--- config.mk ---
export PLATFORM = asap7
export DESIGN_NAME = pci_initiator_ctrl_flat
export DESIGN_NICKNAME = d
export VERILOG_FILES = /design/src/rtl/pci_initiator_ctrl_if.sv /design/src/rtl/pci_initiator_ctrl.sv /design/src/flat_wrapper.sv
export SDC_FILE = /design/constraint.sdc
export NUM_CORES = 1
export LEC_CHECK = 0
export BUFFER_PORTS_ARGS = -buffer_cell BUFx2_ASAP7_75t_R
export CORE_MARGIN = 1.5
export CORE_UTILIZATION = 40
export CORNER = TC
export CTS_BUF_LIST = BUFx4_ASAP7_75t_R BUFx8_ASAP7_75t_R BUFx16f_ASAP7_75t_R
export CTS_CLUSTER_SIZE = 30
export DETAILED_ROUTE_END_ITERATION = 6
export GPL_TIMING_DRIVEN = 0
export SLEW_MARGIN = 20
export SYNTH_ARGS = -nofsm -noshare
export SYNTH_HDL_FRONTEND = slang
export SYNTH_SLANG_ARGS = --single-unit
--- constraint.sdc ---
# times in ps, capacitances in fF
create_clock -name clk -period 451 [get_ports clk]
set_input_delay 45.1 -clock clk [delete_from_list [all_inputs] [get_ports clk]]
set_output_delay 45.1 -clock clk [all_outputs]
set_load 1 [all_outputs]
--- src/rtl/pci_initiator_ctrl_if.sv ---
// PCI bus-side signal bundle for the initiator sequencer.
// master: the initiator drives REQ#/FRAME#/IRDY#/C/BE#/AD and samples GNT#/DEVSEL#/TRDY#/AD.
// slave:  the arbiter/target side of the same wires.
interface pci_initiator_ctrl_if;
  logic        gnt_n;
  logic        devsel_n;
  logic        trdy_n;
  logic [31:0] ad_in;
  logic        req_n;
  logic        frame_n;
  logic        irdy_n;
  logic [3:0]  cbe;
  logic [31:0] ad_out;
  logic        ad_oe;

  modport master (
    input  gnt_n, devsel_n, trdy_n, ad_in,
    output req_n, frame_n, irdy_n, cbe, ad_out, ad_oe
  );

  modport slave (
    output gnt_n, devsel_n, trdy_n, ad_in,
    input  req_n, frame_n, irdy_n, cbe, ad_out, ad_oe
  );
endinterface

--- src/rtl/pci_initiator_ctrl.sv ---
// PCI initiator transaction sequencer: arbitrates for the bus, drives the
// address phase, counts data phases and reports completion or master abort.
// Every output comes straight from a flop; the output process computes the
// next value of each output register alongside the next state.
module pci_initiator_ctrl #(
  parameter int         DEVSEL_TIMEOUT = 5,
  parameter logic [3:0] CMD_READ       = 4'b0110,
  parameter logic [3:0] CMD_WRITE      = 4'b0111
) (
  input  logic                     clk,
  input  logic                     rst_n,
  input  logic                     start,
  input  logic                     rw,
  input  logic [31:0]              addr,
  input  logic [3:0]               data_num,
  input  logic [3:0]               be,
  input  logic [31:0]              wr_data,
  pci_initiator_ctrl_if.master     bus,
  output logic                     wr_pop,
  output logic [31:0]              rd_data,
  output logic                     rd_valid,
  output logic                     busy,
  output logic                     done,
  output logic                     abort
);

  localparam int CNT_W = $clog2(DEVSEL_TIMEOUT + 1);

  typedef enum logic [2:0] {
    S_IDLE, S_REQ, S_ADDR, S_TURN, S_DATA, S_ABORT, S_END
  } state_t;

  state_t r_state, w_state_nxt;

  // Latched request and transaction bookkeeping
  logic             r_rw, w_rw;
  logic [31:0]      r_addr, w_addr;
  logic [3:0]       r_be, w_be;
  logic [3:0]       r_rem, w_rem;
  logic [CNT_W-1:0] r_dcnt, w_dcnt;
  logic             r_dev_seen, w_dev_seen;

  // Output registers and their next values
  logic        r_req_n, w_req_n;
  logic        r_frame_n, w_frame_n;
  logic        r_irdy_n, w_irdy_n;
  logic [3:0]  r_cbe, w_cbe;
  logic [31:0] r_ad_out, w_ad_out;
  logic        r_ad_oe, w_ad_oe;
  logic        r_wr_pop, w_wr_pop;
  logic [31:0] r_rd_data, w_rd_data;
  logic        r_rd_valid, w_rd_valid;
  logic        r_busy, w_busy;
  logic        r_done, w_done;
  logic        r_abort, w_abort;

  // DEVSEL# is tracked from the cycle after ADDR; a transfer needs IRDY# and TRDY# both low.
  logic w_on_bus, w_dev_ok, w_timeout, w_xfer, w_last;
  assign w_on_bus  = (r_state == S_TURN) || (r_state == S_DATA);
  assign w_dev_ok  = r_dev_seen || !bus.devsel_n;
  assign w_timeout = w_on_bus && !w_dev_ok && (r_dcnt == CNT_W'(DEVSEL_TIMEOUT - 1));
  assign w_xfer    = (r_state == S_DATA) && !r_irdy_n && !bus.trdy_n && !w_timeout;
  assign w_last    = w_xfer && (r_rem == 4'd1);

  // State and every registered output/bookkeeping value, cleared asynchronously
  always_ff @(posedge clk or negedge rst_n) begin
    if (!rst_n) begin
      r_state    <= S_IDLE;
      r_rw       <= 1'b0;
      r_addr     <= '0;
      r_be       <= '0;
      r_rem      <= '0;
      r_dcnt     <= '0;
      r_dev_seen <= 1'b0;
      r_req_n    <= 1'b1;
      r_frame_n  <= 1'b1;
      r_irdy_n   <= 1'b1;
      r_cbe      <= '0;
      r_ad_out   <= '0;
      r_ad_oe    <= 1'b0;
      r_wr_pop   <= 1'b0;
      r_rd_data  <= '0;
      r_rd_valid <= 1'b0;
      r_busy     <= 1'b0;
      r_done     <= 1'b0;
      r_abort    <= 1'b0;
    end else begin
      r_state    <= w_state_nxt;
      r_rw       <= w_rw;
      r_addr     <= w_addr;
      r_be       <= w_be;
      r_rem      <= w_rem;
      r_dcnt     <= w_dcnt;
      r_dev_seen <= w_dev_seen;
      r_req_n    <= w_req_n;
      r_frame_n  <= w_frame_n;
      r_irdy_n   <= w_irdy_n;
      r_cbe      <= w_cbe;
      r_ad_out   <= w_ad_out;
      r_ad_oe    <= w_ad_oe;
      r_wr_pop   <= w_wr_pop;
      r_rd_data  <= w_rd_data;
      r_rd_valid <= w_rd_valid;
      r_busy     <= w_busy;
      r_done     <= w_done;
      r_abort    <= w_abort;
    end
  end

  // Next-state selection
  always_comb begin
    w_state_nxt = r_state;
    case (r_state)
      S_IDLE:  if (start && (data_num != 4'd0)) w_state_nxt = S_REQ;
      S_REQ:   if (!bus.gnt_n) w_state_nxt = S_ADDR;
      S_ADDR:  w_state_nxt = r_rw ? S_DATA : S_TURN;
      S_TURN:  w_state_nxt = w_timeout ? S_ABORT : S_DATA;
      S_DATA:  if (w_timeout) w_state_nxt = S_ABORT;
               else if (w_last) w_state_nxt = S_END;
      S_ABORT: w_state_nxt = S_END;
      S_END:   w_state_nxt = S_IDLE;
      default: w_state_nxt = S_IDLE;
    endcase
  end

  // Next values of outputs and bookkeeping; anything not assigned holds (wait states)
  always_comb begin
    w_rw       = r_rw;
    w_addr     = r_addr;
    w_be       = r_be;
    w_rem      = r_rem;
    w_dcnt     = r_dcnt;
    w_dev_seen = r_dev_seen;
    w_req_n    = r_req_n;
    w_frame_n  = r_frame_n;
    w_irdy_n   = r_irdy_n;
    w_cbe      = r_cbe;
    w_ad_out   = r_ad_out;
    w_ad_oe    = r_ad_oe;
    w_rd_data  = r_rd_data;
    w_busy     = r_busy;
    w_wr_pop   = 1'b0;
    w_rd_valid = 1'b0;
    w_done     = 1'b0;
    w_abort    = 1'b0;

    if (w_on_bus) begin
      w_dev_seen = w_dev_ok;
      if (!w_dev_ok) w_dcnt = r_dcnt + CNT_W'(1);
    end

    case (r_state)
      S_IDLE: begin
        if (start && (data_num != 4'd0)) begin
          w_rw    = rw;
          w_addr  = addr;
          w_be    = be;
          w_rem   = data_num;
          w_busy  = 1'b1;
          w_req_n = 1'b0;
        end
      end
      S_REQ: begin
        if (!bus.gnt_n) begin
          w_frame_n = 1'b0;
          w_ad_out  = r_addr;
          w_ad_oe   = 1'b1;
          w_cbe     = r_rw ? CMD_WRITE : CMD_READ;
          w_req_n   = 1'b1;
        end
      end
      S_ADDR: begin
        w_cbe      = r_be;
        w_irdy_n   = 1'b0;
        w_dcnt     = '0;
        w_dev_seen = 1'b0;
        if (r_rw) begin
          w_ad_out = wr_data;
          w_ad_oe  = 1'b1;
          // single-phase write: the first data phase is already the last one
          if (r_rem == 4'd1) w_frame_n = 1'b1;
        end else begin
          w_ad_oe = 1'b0;
        end
      end
      S_TURN: begin
        if (w_timeout) begin
          w_frame_n = 1'b1;
          w_ad_oe   = 1'b0;
        end else if (r_rem == 4'd1) begin
          w_frame_n = 1'b1;
        end
      end
      S_DATA: begin
        if (w_timeout) begin
          w_frame_n = 1'b1;
          w_ad_oe   = 1'b0;
        end else if (w_xfer) begin
          if (r_rem != 4'd0) w_rem = r_rem - 4'd1;
          if (r_rw) begin
            w_wr_pop = 1'b1;
            if (!w_last) w_ad_out = wr_data;
          end else begin
            w_rd_data  = bus.ad_in;
            w_rd_valid = 1'b1;
          end
          if (w_last) begin
            w_frame_n = 1'b1;
            w_irdy_n  = 1'b1;
            w_ad_oe   = 1'b0;
            w_cbe     = '0;
            w_busy    = 1'b0;
            w_done    = 1'b1;
          end else if (r_rem == 4'd2) begin
            w_frame_n = 1'b1;
          end
        end
      end
      S_ABORT: begin
        w_frame_n = 1'b1;
        w_irdy_n  = 1'b1;
        w_ad_oe   = 1'b0;
        w_cbe     = '0;
        w_busy    = 1'b0;
        w_abort   = 1'b1;
      end
      default: ;
    endcase
  end

  assign bus.req_n   = r_req_n;
  assign bus.frame_n = r_frame_n;
  assign bus.irdy_n  = r_irdy_n;
  assign bus.cbe     = r_cbe;
  assign bus.ad_out  = r_ad_out;
  assign bus.ad_oe   = r_ad_oe;
  assign wr_pop      = r_wr_pop;
  assign rd_data     = r_rd_data;
  assign rd_valid    = r_rd_valid;
  assign busy        = r_busy;
  assign done        = r_done;
  assign abort       = r_abort;

endmodule

--- src/flat_wrapper.sv ---
// flat-port wrapper written by rule: the top's interface ports become plain ports
module pci_initiator_ctrl_flat 
#(
  parameter int         DEVSEL_TIMEOUT = 5,
  parameter logic [3:0] CMD_READ       = 4'b0110,
  parameter logic [3:0] CMD_WRITE      = 4'b0111
)
  (clk, rst_n, start, rw, addr, data_num, be, wr_data, wr_pop, rd_data, rd_valid, busy, done, abort, bus_gnt_n, bus_devsel_n, bus_trdy_n, bus_ad_in, bus_req_n, bus_frame_n, bus_irdy_n, bus_cbe, bus_ad_out, bus_ad_oe);
  pci_initiator_ctrl_if bus_i ();
  input  logic clk;
  input  logic rst_n;
  input  logic start;
  input  logic rw;
  input  logic [31:0] addr;
  input  logic [3:0] data_num;
  input  logic [3:0] be;
  input  logic [31:0] wr_data;
  output logic wr_pop;
  output logic [31:0] rd_data;
  output logic rd_valid;
  output logic busy;
  output logic done;
  output logic abort;
  input wire logic [$bits(bus_i.gnt_n)-1:0] bus_gnt_n;
  input wire logic [$bits(bus_i.devsel_n)-1:0] bus_devsel_n;
  input wire logic [$bits(bus_i.trdy_n)-1:0] bus_trdy_n;
  input wire logic [$bits(bus_i.ad_in)-1:0] bus_ad_in;
  output wire logic [$bits(bus_i.req_n)-1:0] bus_req_n;
  output wire logic [$bits(bus_i.frame_n)-1:0] bus_frame_n;
  output wire logic [$bits(bus_i.irdy_n)-1:0] bus_irdy_n;
  output wire logic [$bits(bus_i.cbe)-1:0] bus_cbe;
  output wire logic [$bits(bus_i.ad_out)-1:0] bus_ad_out;
  output wire logic [$bits(bus_i.ad_oe)-1:0] bus_ad_oe;
  assign bus_i.gnt_n = bus_gnt_n;
  assign bus_i.devsel_n = bus_devsel_n;
  assign bus_i.trdy_n = bus_trdy_n;
  assign bus_i.ad_in = bus_ad_in;
  assign bus_req_n = bus_i.req_n;
  assign bus_frame_n = bus_i.frame_n;
  assign bus_irdy_n = bus_i.irdy_n;
  assign bus_cbe = bus_i.cbe;
  assign bus_ad_out = bus_i.ad_out;
  assign bus_ad_oe = bus_i.ad_oe;
  pci_initiator_ctrl #(.DEVSEL_TIMEOUT(DEVSEL_TIMEOUT), .CMD_READ(CMD_READ), .CMD_WRITE(CMD_WRITE)) u_core (.clk(clk), .rst_n(rst_n), .start(start), .rw(rw), .addr(addr), .data_num(data_num), .be(be), .wr_data(wr_data), .bus(bus_i), .wr_pop(wr_pop), .rd_data(rd_data), .rd_valid(rd_valid), .busy(busy), .done(done), .abort(abort));
endmodule
==> results of run 1 <==
-- worst max-delay path: stages (launching register included) --
cell and delay, ps:
DFFASRHQNx1 75, AND2x2 33, AND3x1 25, OR5x2 76, INVx3 24, BUFx4f 29
AO21x2 24, BUFx2 17
-- layer usage --
metal,part of all wire,vias to the layer above
M7,0,-
M6,0,0
M2,0.39,4345
M3,0.48,422
M1,-,3231
M4,0.062,144
M5,0.059,0
-- cells by family after synthesis --
family	share of synthesized area
compound gates	0.210
xor+xnor	0.00171
buf+inv	0.0827
flops	0.505
other cells	0.000466
simple gates	0.200
-- flip-flops by register name, summed over array words and instances (netlist names), 3 cells and up --
signal	count
u_core.bus.ad_out	32
u_core.r_addr	32
u_core.rd_data	32
u_core.bus.cbe	4
u_core.r_be	4
u_core.r_rem	4
u_core.r_dcnt	3
u_core.r_state	3
-- area by class of cell --
class,count,area [um2]
timing repair buffer,445,33.1
clock inverter,14,1.18
sequential,125,47.4
clock buffer,17,5.23
fill,1339,89.0
buffer,40,3.48
tie,125,5.47
tap,112,3.27
multi-input combinational,396,38.7
inverter,96,4.27
-- how the worst max path moves through the flow --
| stage | depth (start not counted) | to | slack [ps] | start |
|---|---|---|---|---|
| after global placement | 1 | u_core.bus.irdy_n | 69 | rst_n |
| after detailed placement | 6 | u_core.rd_data[25] | 148 | u_core.r_dev_seen |
| after CTS | 7 | u_core.rd_data[30] | 125 | u_core.r_dcnt[0] |
| after global routing | 7 | u_core.rd_data[24] | 116 | u_core.r_dcnt[0] |
| final | 7 | u_core.rd_data[1] | 122 | u_core.r_dcnt[0] |
| after floorplan | 6 | u_core.rd_data[0] | 169 | u_core.r_dev_seen |
-- stage by stage --
stage	total power, W	setup WS (ps)
after floorplan	0.00141	169
after global placement	0.00163	69.3
after detailed placement	0.00164	148
after CTS	0.00219	125
after global routing	0.00228	116
final	0.00219	122
-- synth_stat cells (all sizes together), types with 2 or more instances --
master       n
AO21       130
AND3        14
OAI21        4
INV         96
NOR3         2
OA211        4
AOI22        2
NAND3        2
DFFASRHQN  125
BUF         40
OR3         10
AOI21       34
AO22         2
AO32         5
AND4        35
OA21         7
NOR2        37
AOI221       2
OR5          2
OR4          3
OR2          3
NAND2       43
AND2        49
-- where the power goes --
| part | total (W) | switching (W) | internal, W |
|---|---|---|---|
| clock | 0.000432 | 0.000167 | 0.000265 |
| combinational | 0.00111 | 0.000527 | 0.000584 |
| sequential | 0.000650 | 0.000103 | 0.000547 |
-- repair_timing --
action                                  in CTS  in global routing
resized for setup                            0                  0
endpoints found under the hold margin      178                 33
endpoints found under the setup margin       0                  0
hold buffers                               224                 32
-- layout by cell type (no fill, tap or decap), drive strengths merged, types with 2 or more instances in the layout --
master     synthesis  layout
AO22               2       2
AOI21             34      34
OA211              4       4
OR2                3       3
NAND3              2       2
NAND2             43      43
AND2              49      49
AOI221             2       2
OR4                3       3
AND4              35      35
AO32               5       5
OAI21              4       4
BUF               40     502
AO21             130     130
AND3              14      14
NOR3               2       2
OA21               7       7
TIEHI              1     125
INV               96     110
NOR2              37      37
OR5                2       2
DFFASRHQN        125     125
OR3               10      10
AOI22              2       2
==> impl_metrics.csv, run 1 <==
group,metric,value,unit
place,place_congestion,0.537,
clock_tree,clk_latency,107,ps
grt,use_m4,0.0208,
sta,slew_headroom,0.511,
logic_synthesis,yosys_most_used_dff,"DFFASRHQNx1",
grt,grt_pass1_vias,7622,
hold_path,timing.hold.worst.class,"input pin to register",
sta,final-max-slew-violation-count,0,
hold_path,hold_end,"u_core.bus.ad_out[5]",
logic_synthesis,synth-async-reset-ratio,1.00,
clock_tree,cts_buffers,17,
place,dpl.cell_count,1083,
cells_and_area,final_util,0.615,
clock_tree,cts_tree,"done",
logic_synthesis,avgSynthCellArea,0.143,um2
grt,use_m2,0.200,
sta,hold_viol,0,
floorplan,die_h,18.3,um
route,wl_m2,974,um
floorplan,fp.coreArea,231,um2
floorplan,die-area,335,um2
logic_synthesis,syn_area,93.8,um2
place,hpwl,1770,um
logic_synthesis,synthCells,658,
route,viasPerCell,5.94,
sta,setup_viol,0,
floorplan,start_util,0.406,
route,wirelength,2470,um
critical_path,regToRegEndpoint,"u_core.rd_data[1]",
route,antenna_left,0,
job,max_cap_viol_count,0,
clock_tree,cts_max_level,4,
sta,hold_ws,1.29,ps
route,route.vias.total,8142,
logic_synthesis,ys_seq_elements,125,
route,wl_m3,1200,um
grt,grt-busiest-layer,"M2",
sta,worstMarginPinSlew,157,ps
clock_tree,cts_post_setup_buffers_inserted,0,
sta,fin_crit_sh,0.730,
critical_path,r2r_slack,122,ps
grt,grt_start_max_net_pins,56,
power_and_ir_drop,irDropWorstVdd,4.97,mV
place,io_buffer_count,187,
floorplan,io_pins,188,
critical_path,r2r-start,"u_core.r_dcnt[0]",
critical_path,worstPathMaxFanout,10,
critical_path,reg2reg_depth,7,
floorplan,rows,56,
clock_tree,path_clk_slew,16,ps
logic_synthesis,yosysUniqueCellTypes,40,
route,drt_iter0_markers,141,
route,m4_wirelength,154,um
hold_path,worstHoldStart,"wr_data[5]",
sta,fin_skew,8.29,ps
critical_path,start_kind,"register",
logic_synthesis,ys_seq_area_frac,0.505,
logic_synthesis,synth_top_cell_area_share,0.505,
logic_synthesis,yosysWarnings,1,
critical_path,crit_arrival,414,ps
grt,grt_use_total,0.0880,
clock_tree,clk_path_buf_depth,2,
floorplan,die_w,18.3,um
grt,use_m3,0.175,
cells_and_area,area_delta_synth_final,51.4,%
power_and_ir_drop,p_leak,104,nW
grt,grt_pass1_wl,3860,um
cells_and_area,diodes,0,
critical_path,required,536,ps
cells_and_area,nets,1357,
sta,period_minus_slack,329,ps
sta,rsz0062_at_grt,"no",
logic_synthesis,synth_top_area_cell,"DFFASRHQNx1",
clock_tree,clockRootBuffer,"BUFx4",
route,drcViolationCount,0,
critical_path,critical_path_class,"register to register",
power_and_ir_drop,power-per-cell-area,15400,nW/um2
critical_path,end_kind,"register",
cells_and_area,design_area,142,um2
clock_tree,numClockSinks,125,
place,placement.cell_area,117,um2
route,drtPass1Iterations,4,
sta,final.setup.tns,0,ps
route,wl_per_cell,1.80,um
sta,fmaxAchievable,3.04,GHz
hold_path,whs_path_depth,5,
logic_synthesis,netlist_top_cells_area,"DFFASRHQNx1 50%, AO21x1 9.3%, AND2x2 4.5%",
cells_and_area,drive_above_1_share,0.490,
outcome,status,"finished, final reports clean",
cells_and_area,final_cells,1370,
grt,overflow,0,
Note: power is estimated with default switching activity, not from simulation.
==> run 2: changes to the inputs <==
PLACE_DENSITY = 0.66   (was not set)
clock period = 300 ps   (was 451 ps; I/O delays follow)
==> run 2 against run 1 <==
- the run now ends with setup timing unresolved
- sequential power is 50% higher
- clock power is 53% higher
- fmax is 9.8% higher
- worst hold slack better by 2.4 ps
- combinational power is 48% higher
- die area stayed put
- clock skew is 1.9 ps lower
- first-iteration DRC count is 7.1% higher
- sequential share of layout area is 2.1 points lower
- sequential cell count stayed put
- critical path type unchanged
==> impl_metrics.csv, run 2 (synthesis gave the netlist of run 1 again) <==
group,metric,value,unit
sta,fmaxAchievable,3.33,GHz
floorplan,die-area,335,um2
critical_path,path_depth,7,
sta,rsz0062_at_grt,"yes",
critical_path,reg2reg_depth,7,
cells_and_area,n_fill_cell,1106,
power_and_ir_drop,irDropWorstVdd,6.55,mV
cells_and_area,mostFrequentLayoutCell,"BUFx2",
clock_tree,path_clk_slew,14,ps
route,drt_iter0_markers,151,
grt,overflow,0,
place,hpwl,1740,um
grt,grt_pass1_wl,3870,um
floorplan,rows,56,
clock_tree,cts_tree,"done",
critical_path,end_kind,"register",
cells_and_area,area_delta_synth_final,61.5,%
cells_and_area,drive_above_1_share,0.537,
sta,fin_skew,6.42,ps
power_and_ir_drop,p_leak,114,nW
cells_and_area,diodes,0,
place,dpl.cell_count,1083,
floorplan,fp.coreArea,231,um2
sta,period_minus_slack,300,ps
job,max_cap_viol_count,0,
route,drcViolationCount,0,
clock_tree,numClockSinks,125,
floorplan,die_w,18.3,um
sta,final-max-slew-violation-count,0,
outcome,status,"finished, violations left",
critical_path,cp_top_family,"buffers and inverters",
sta,fin_ws,-0.0553,ps
route,drtPass1Iterations,4,
critical_path,critical_path_class,"register to register",
critical_path,slowest_stage,"DFFASRHQNx1",
clock_tree,clk_path_buf_depth,2,
sta,final.setup.tns,-0.0553,ps
cells_and_area,final_cells,1490,
floorplan,start_util,0.406,
floorplan,io_pins,188,
outcome,violations,"setup timing",
clock_tree,clk_latency,106,ps
place,io_buffer_count,187,
sta,fin_crit_sh,1.00,
hold_path,timing.hold.worst.class,"input pin to asynchronous set/reset pin",
place,place_congestion,0.549,
critical_path,worstPathMaxFanout,10,
critical_path,required,380,ps
clock_tree,cts_max_level,4,
cells_and_area,layout_common_cells,"577 x BUFx2, 125 x DFFASRHQNx1, 125 x TIEHIx1",
critical_path,max_stage_delay,59,ps
cells_and_area,nets,1476,
grt,grt_start_max_net_pins,44,
route,viasPerCell,6.03,
route,wl_per_cell,1.84,um
critical_path,crit_arrival,380,ps
clock_tree,clockRootBuffer,"BUFx4",
sta,hold_ws,3.71,ps
critical_path,path_cells,"BUFx6f > XOR2x2 > AO32x1 > BUFx2 > NAND2x2 > BUFx2 > AOI21x1",
route,route.vias.total,8990,
floorplan,die_h,18.3,um
critical_path,path_buf_inv,3,
route,wirelength,2740,um
critical_path,crit_top_cell,"BUFx2",
sta,hold_viol,0,
route,antenna_left,0,
grt,grt_use_total,0.0879,
sta,slew_headroom,0.353,
grt,grt_pass1_vias,7854,
power_and_ir_drop,power-per-cell-area,21600,nW/um2
sta,setup_viol,1,
clock_tree,cts_buffers,17,
critical_path,start_kind,"register",
sta,worstMarginPinSlew,207,ps
run 2: cell types whose count changed in the layout (fill, tap and decap cells not counted), moves of 2 or more:
cell,before,now
BUFx2,469,577
BUFx3,5,15
BUFx4,1,3
BUFx4f,3,1
BUFx6f,5,8
INVx2,3,0
INVx3,2,7
INVx4,7,4
run 2: area by class of cell:
type / count / area, um2 / share of cell area
clock buffer: 19 / 5.44 / 0.0359
inverter: 96 / 4.27 / 0.0282
buffer: 40 / 3.63 / 0.0240
tie: 125 / 5.47 / 0.0361
timing repair buffer: 564 / 42.0 / 0.277
multi-input combinational: 396 / 38.7 / 0.256
tap: 112 / 3.27 / 0.0216
clock inverter: 13 / 1.33 / 0.00876
sequential: 125 / 47.4 / 0.313
run 2: through the flow:
step                      total power [W]  cell area (um2)  worst slack, ps  utilization
after CTS                         0.00322              141            0.332        0.609
after detailed placement          0.00246              117            -1.75        0.507
after global placement            0.00245              116            -61.3        0.503
final                             0.00328              152          -0.0553        0.656
after floorplan                   0.00211             99.3             18.3            -
after global routing              0.00339              152            -9.61        0.656
run 2: routing by layer:
metal	up-vias	routed length, um	global-route usage
M5	0	150	0.0354
M2	4807	974	0.195
M6	0	0	0
M1	3471	-	-
M7	-	0	0
M3	573	1400	0.177
M4	139	219	0.0242
run 2: path summary, 6_finish.rpt:
kind / from / to / slack, ps
setup / recovery: u_core.r_state[1] / u_core.bus.ad_out[18] / -0.06
hold / removal: rst_n / u_core.bus.ad_out[17] / 4
setup reg to reg: u_core.r_state[1] / u_core.bus.ad_out[18] / -0.06
hold reg to reg: u_core.bus.ad_oe / u_core.bus.ad_oe / 57
max in group asynchronous: rst_n / u_core.bus.irdy_n / 83
min in group clk: wr_data[16] / u_core.bus.ad_out[16] / 5
run 2: where the power goes:
part	leakage, nW	switching [W]	internal [W]
clock	9.84	0.000253	0.000409
sequential	21.7	0.000156	0.000822
combinational	82.5	0.000803	0.000835
run 2: what timing repair did:
| action | CTS | global route |
|---|---|---|
| hold buffers | 225 | 141 |
| endpoints found under the setup margin | 30 | 65 |
| setup buffers | 6 | 3 |
| hold endpoints to repair | 196 | 80 |
| pin swaps | 1 | 3 |
| gates resized for setup | 1 | 8 |
run 2: tightest hold or removal path: stages:
cell,delay (ps)
BUFx2,13
BUFx2,16
BUFx5,18
BUFx2,75
==> run 3: changes to the inputs <==
CTS_CLUSTER_SIZE = not set   (was 30)
PLACE_DENSITY = not set   (was 0.66)
clock period = 330 ps   (was 300 ps; I/O delays follow)
==> run 3 against run 2 <==
- the run now ends clean
- register-to-register slack improved by 8 ps
- sequential power down 9.2%
- fmax fell by 7.0%
- utilization down 1.3 points
- die area stayed put
- clock skew increased by 1.4 ps
- setup slack gained 7.5 ps
- combinational power decreased by 5%
- power fell by 7.6%
- first-iteration DRC count is 4.6% higher
- largest power group unchanged
==> impl_metrics.csv, run 3 (synthesis gave the netlist of run 1 again) <==
group,metric,value,unit
outcome,status,"finished, final reports clean",
cells_and_area,layout_common_cells,"553 x BUFx2, 125 x DFFASRHQNx1, 125 x TIEHIx1",
grt,grt_use_total,0.0882,
cells_and_area,drive_above_1_share,0.523,
critical_path,regToRegEndpoint,"u_core.rd_data[1]",
route,antenna_left,0,
hold_path,hold_end,"u_core.r_rem[0]",
critical_path,max_stage_delay,74,ps
grt,grt_pass1_vias,7629,
critical_path,r2r-start,"u_core.r_dcnt[0]",
clock_tree,clockRootBuffer,"BUFx4",
clock_tree,clk_path_buf_depth,2,
sta,setup_viol,0,
cells_and_area,diodes,0,
sta,worstMarginPinSlew,170,ps
clock_tree,clk_latency,107,ps
sta,slew_headroom,0.470,
route,wl_m2,998,um
grt,overflow,0,
grt,grt_start_max_net_pins,56,
critical_path,required,415,ps
critical_path,start_kind,"register",
route,drcViolationCount,0,
route,drt_iter0_markers,158,
critical_path,end_kind,"register",
job,max_cap_viol_count,0,
floorplan,rows,56,
critical_path,critical_path_class,"register to register",
critical_path,reg2reg_depth,7,
clock_tree,cts_buffers,17,
cells_and_area,nets,1444,
route,wl_m3,1260,um
sta,period_minus_slack,323,ps
grt,grt_pass1_wl,3870,um
floorplan,start_util,0.406,
sta,fmaxAchievable,3.10,GHz
critical_path,path_cells,"AND2x2 > AND3x1 > OR5x2 > INVx3 > BUFx4f > AO21x2 > BUFx2",
place,io_buffer_count,187,
floorplan,die_h,18.3,um
place,hpwl,1770,um
clock_tree,numClockSinks,125,
clock_tree,cts_tree,"done",
sta,rsz0062_at_grt,"no",
sta,final-max-slew-violation-count,0,
sta,fin_skew,7.83,ps
cells_and_area,area_delta_synth_final,58.2,%
route,viasPerCell,5.87,
critical_path,cp_top_family,"simple AND/OR/NAND/NOR gates",
route,drtPass1Iterations,4,
floorplan,die-area,335,um2
floorplan,io_pins,188,
cells_and_area,mostFrequentLayoutCell,"BUFx2",
route,wirelength,2560,um
critical_path,worstPathMaxFanout,10,
hold_path,whs_path_depth,5,
clock_tree,path_clk_slew,15,ps
cells_and_area,final_util,0.642,
floorplan,die_w,18.3,um
sta,fin_crit_sh,0.977,
sta,final.setup.tns,0,ps
hold_path,timing.hold.worst.class,"input pin to register",
route,m4_wirelength,155,um
power_and_ir_drop,p_leak,111,nW
power_and_ir_drop,irDropWorstVdd,6.86,mV
floorplan,fp.coreArea,231,um2
critical_path,slowest_stage,"OR5x2",
critical_path,r2r_slack,7,ps
critical_path,path_buf_inv,3,
route,wl_per_cell,1.75,um
clock_tree,cts_max_level,4,
hold_path,worstHoldStart,"data_num[0]",
power_and_ir_drop,power-per-cell-area,20400,nW/um2
place,place_congestion,0.537,
route,route.vias.total,8559,
critical_path,path_depth,7,
sta,hold_viol,0,
critical_path,crit_arrival,408,ps
==> run 3: changes by cell type in the layout (fill, tap and decap cells not counted), moves of 2 or more <==
cell / previous run / this run
BUFx3: 15 / 7
INVx4: 4 / 7
BUFx4f: 1 / 4
BUFx6f: 8 / 5
BUFx2: 577 / 553
INVx3: 7 / 2
BUFx4: 3 / 1
INVx2: 0 / 3
==> run 3: what timing repair did <==
action / 4_1_cts / 5_1_grt
setup buffers: 0 / 3
hold buffers: 225 / 115
resized for setup: 0 / 1
endpoints found under the setup margin: 0 / 26
endpoints found under the hold margin: 237 / 85
==> run 3: routing by layer <==
metal | vias to the layer above | part of all wire | GRT usage
M4 | 142 | 0.061 | 0.0208
M6 | 0 | 0 | 0
M3 | 422 | 0.49 | 0.175
M1 | 3405 | - | -
M2 | 4590 | 0.39 | 0.200
M5 | 0 | 0.056 | 0.0366
M7 | - | 0 | 0
==> run 3: layout make-up <==
cell class	instances	area, um2
Buffer	40	3.51
Multi-Input combinational cell	396	38.7
Tap cell	112	3.27
Clock inverter	14	1.18
Sequential cell	125	47.4
Fill cell	1289	82.6
Clock buffer	17	5.23
Timing Repair Buffer	532	39.5
Inverter	96	4.27
Tie cell	125	5.47
==> run 3: metrics by stage <==
step	hold slack, ps	instance area [um2]	instances	total power (W)	worst slack [ps]
2_1_floorplan	6.33	99.3	782	0.00192	48.3
3_3_place_gp	57.5	116	1081	0.00223	-39.6
3_5_place_dp	45.0	117	1083	0.00223	27.0
4_1_cts	-32.5	140	1339	0.00300	4.23
5_1_grt	0.101	148	1457	0.00315	1.13
6_report	2.17	148	1457	0.00303	7.48
==> run 3: worst max path at each step <==
stage	slack, ps	from	to
finish	7	u_core.r_dcnt[0]	u_core.rd_data[1]
global placement	-40	rst_n	u_core.bus.irdy_n
CTS	4	u_core.r_dcnt[0]	u_core.rd_data[30]
detailed placement	27	u_core.r_dev_seen	u_core.rd_data[25]
global route	1	u_core.r_state[2]	u_core.rd_data[24]
floorplan	48	u_core.r_dev_seen	u_core.rd_data[0]
==> run 3: worst register-to-register path, stage delays in order, from the launching register on <==
cell and delay [ps]:
DFFASRHQNx1 72, AND2x2 32, AND3x1 25, OR5x2 74, INVx3 26, BUFx4f 29
AO21x2 25, BUFx2 17
==> run 3: power breakdown <==
part	internal (W)	switching, W	leakage, nW
clock	0.000361	0.000229	9.66
sequential	0.000748	0.000141	21.7
combinational	0.000819	0.000731	79.4
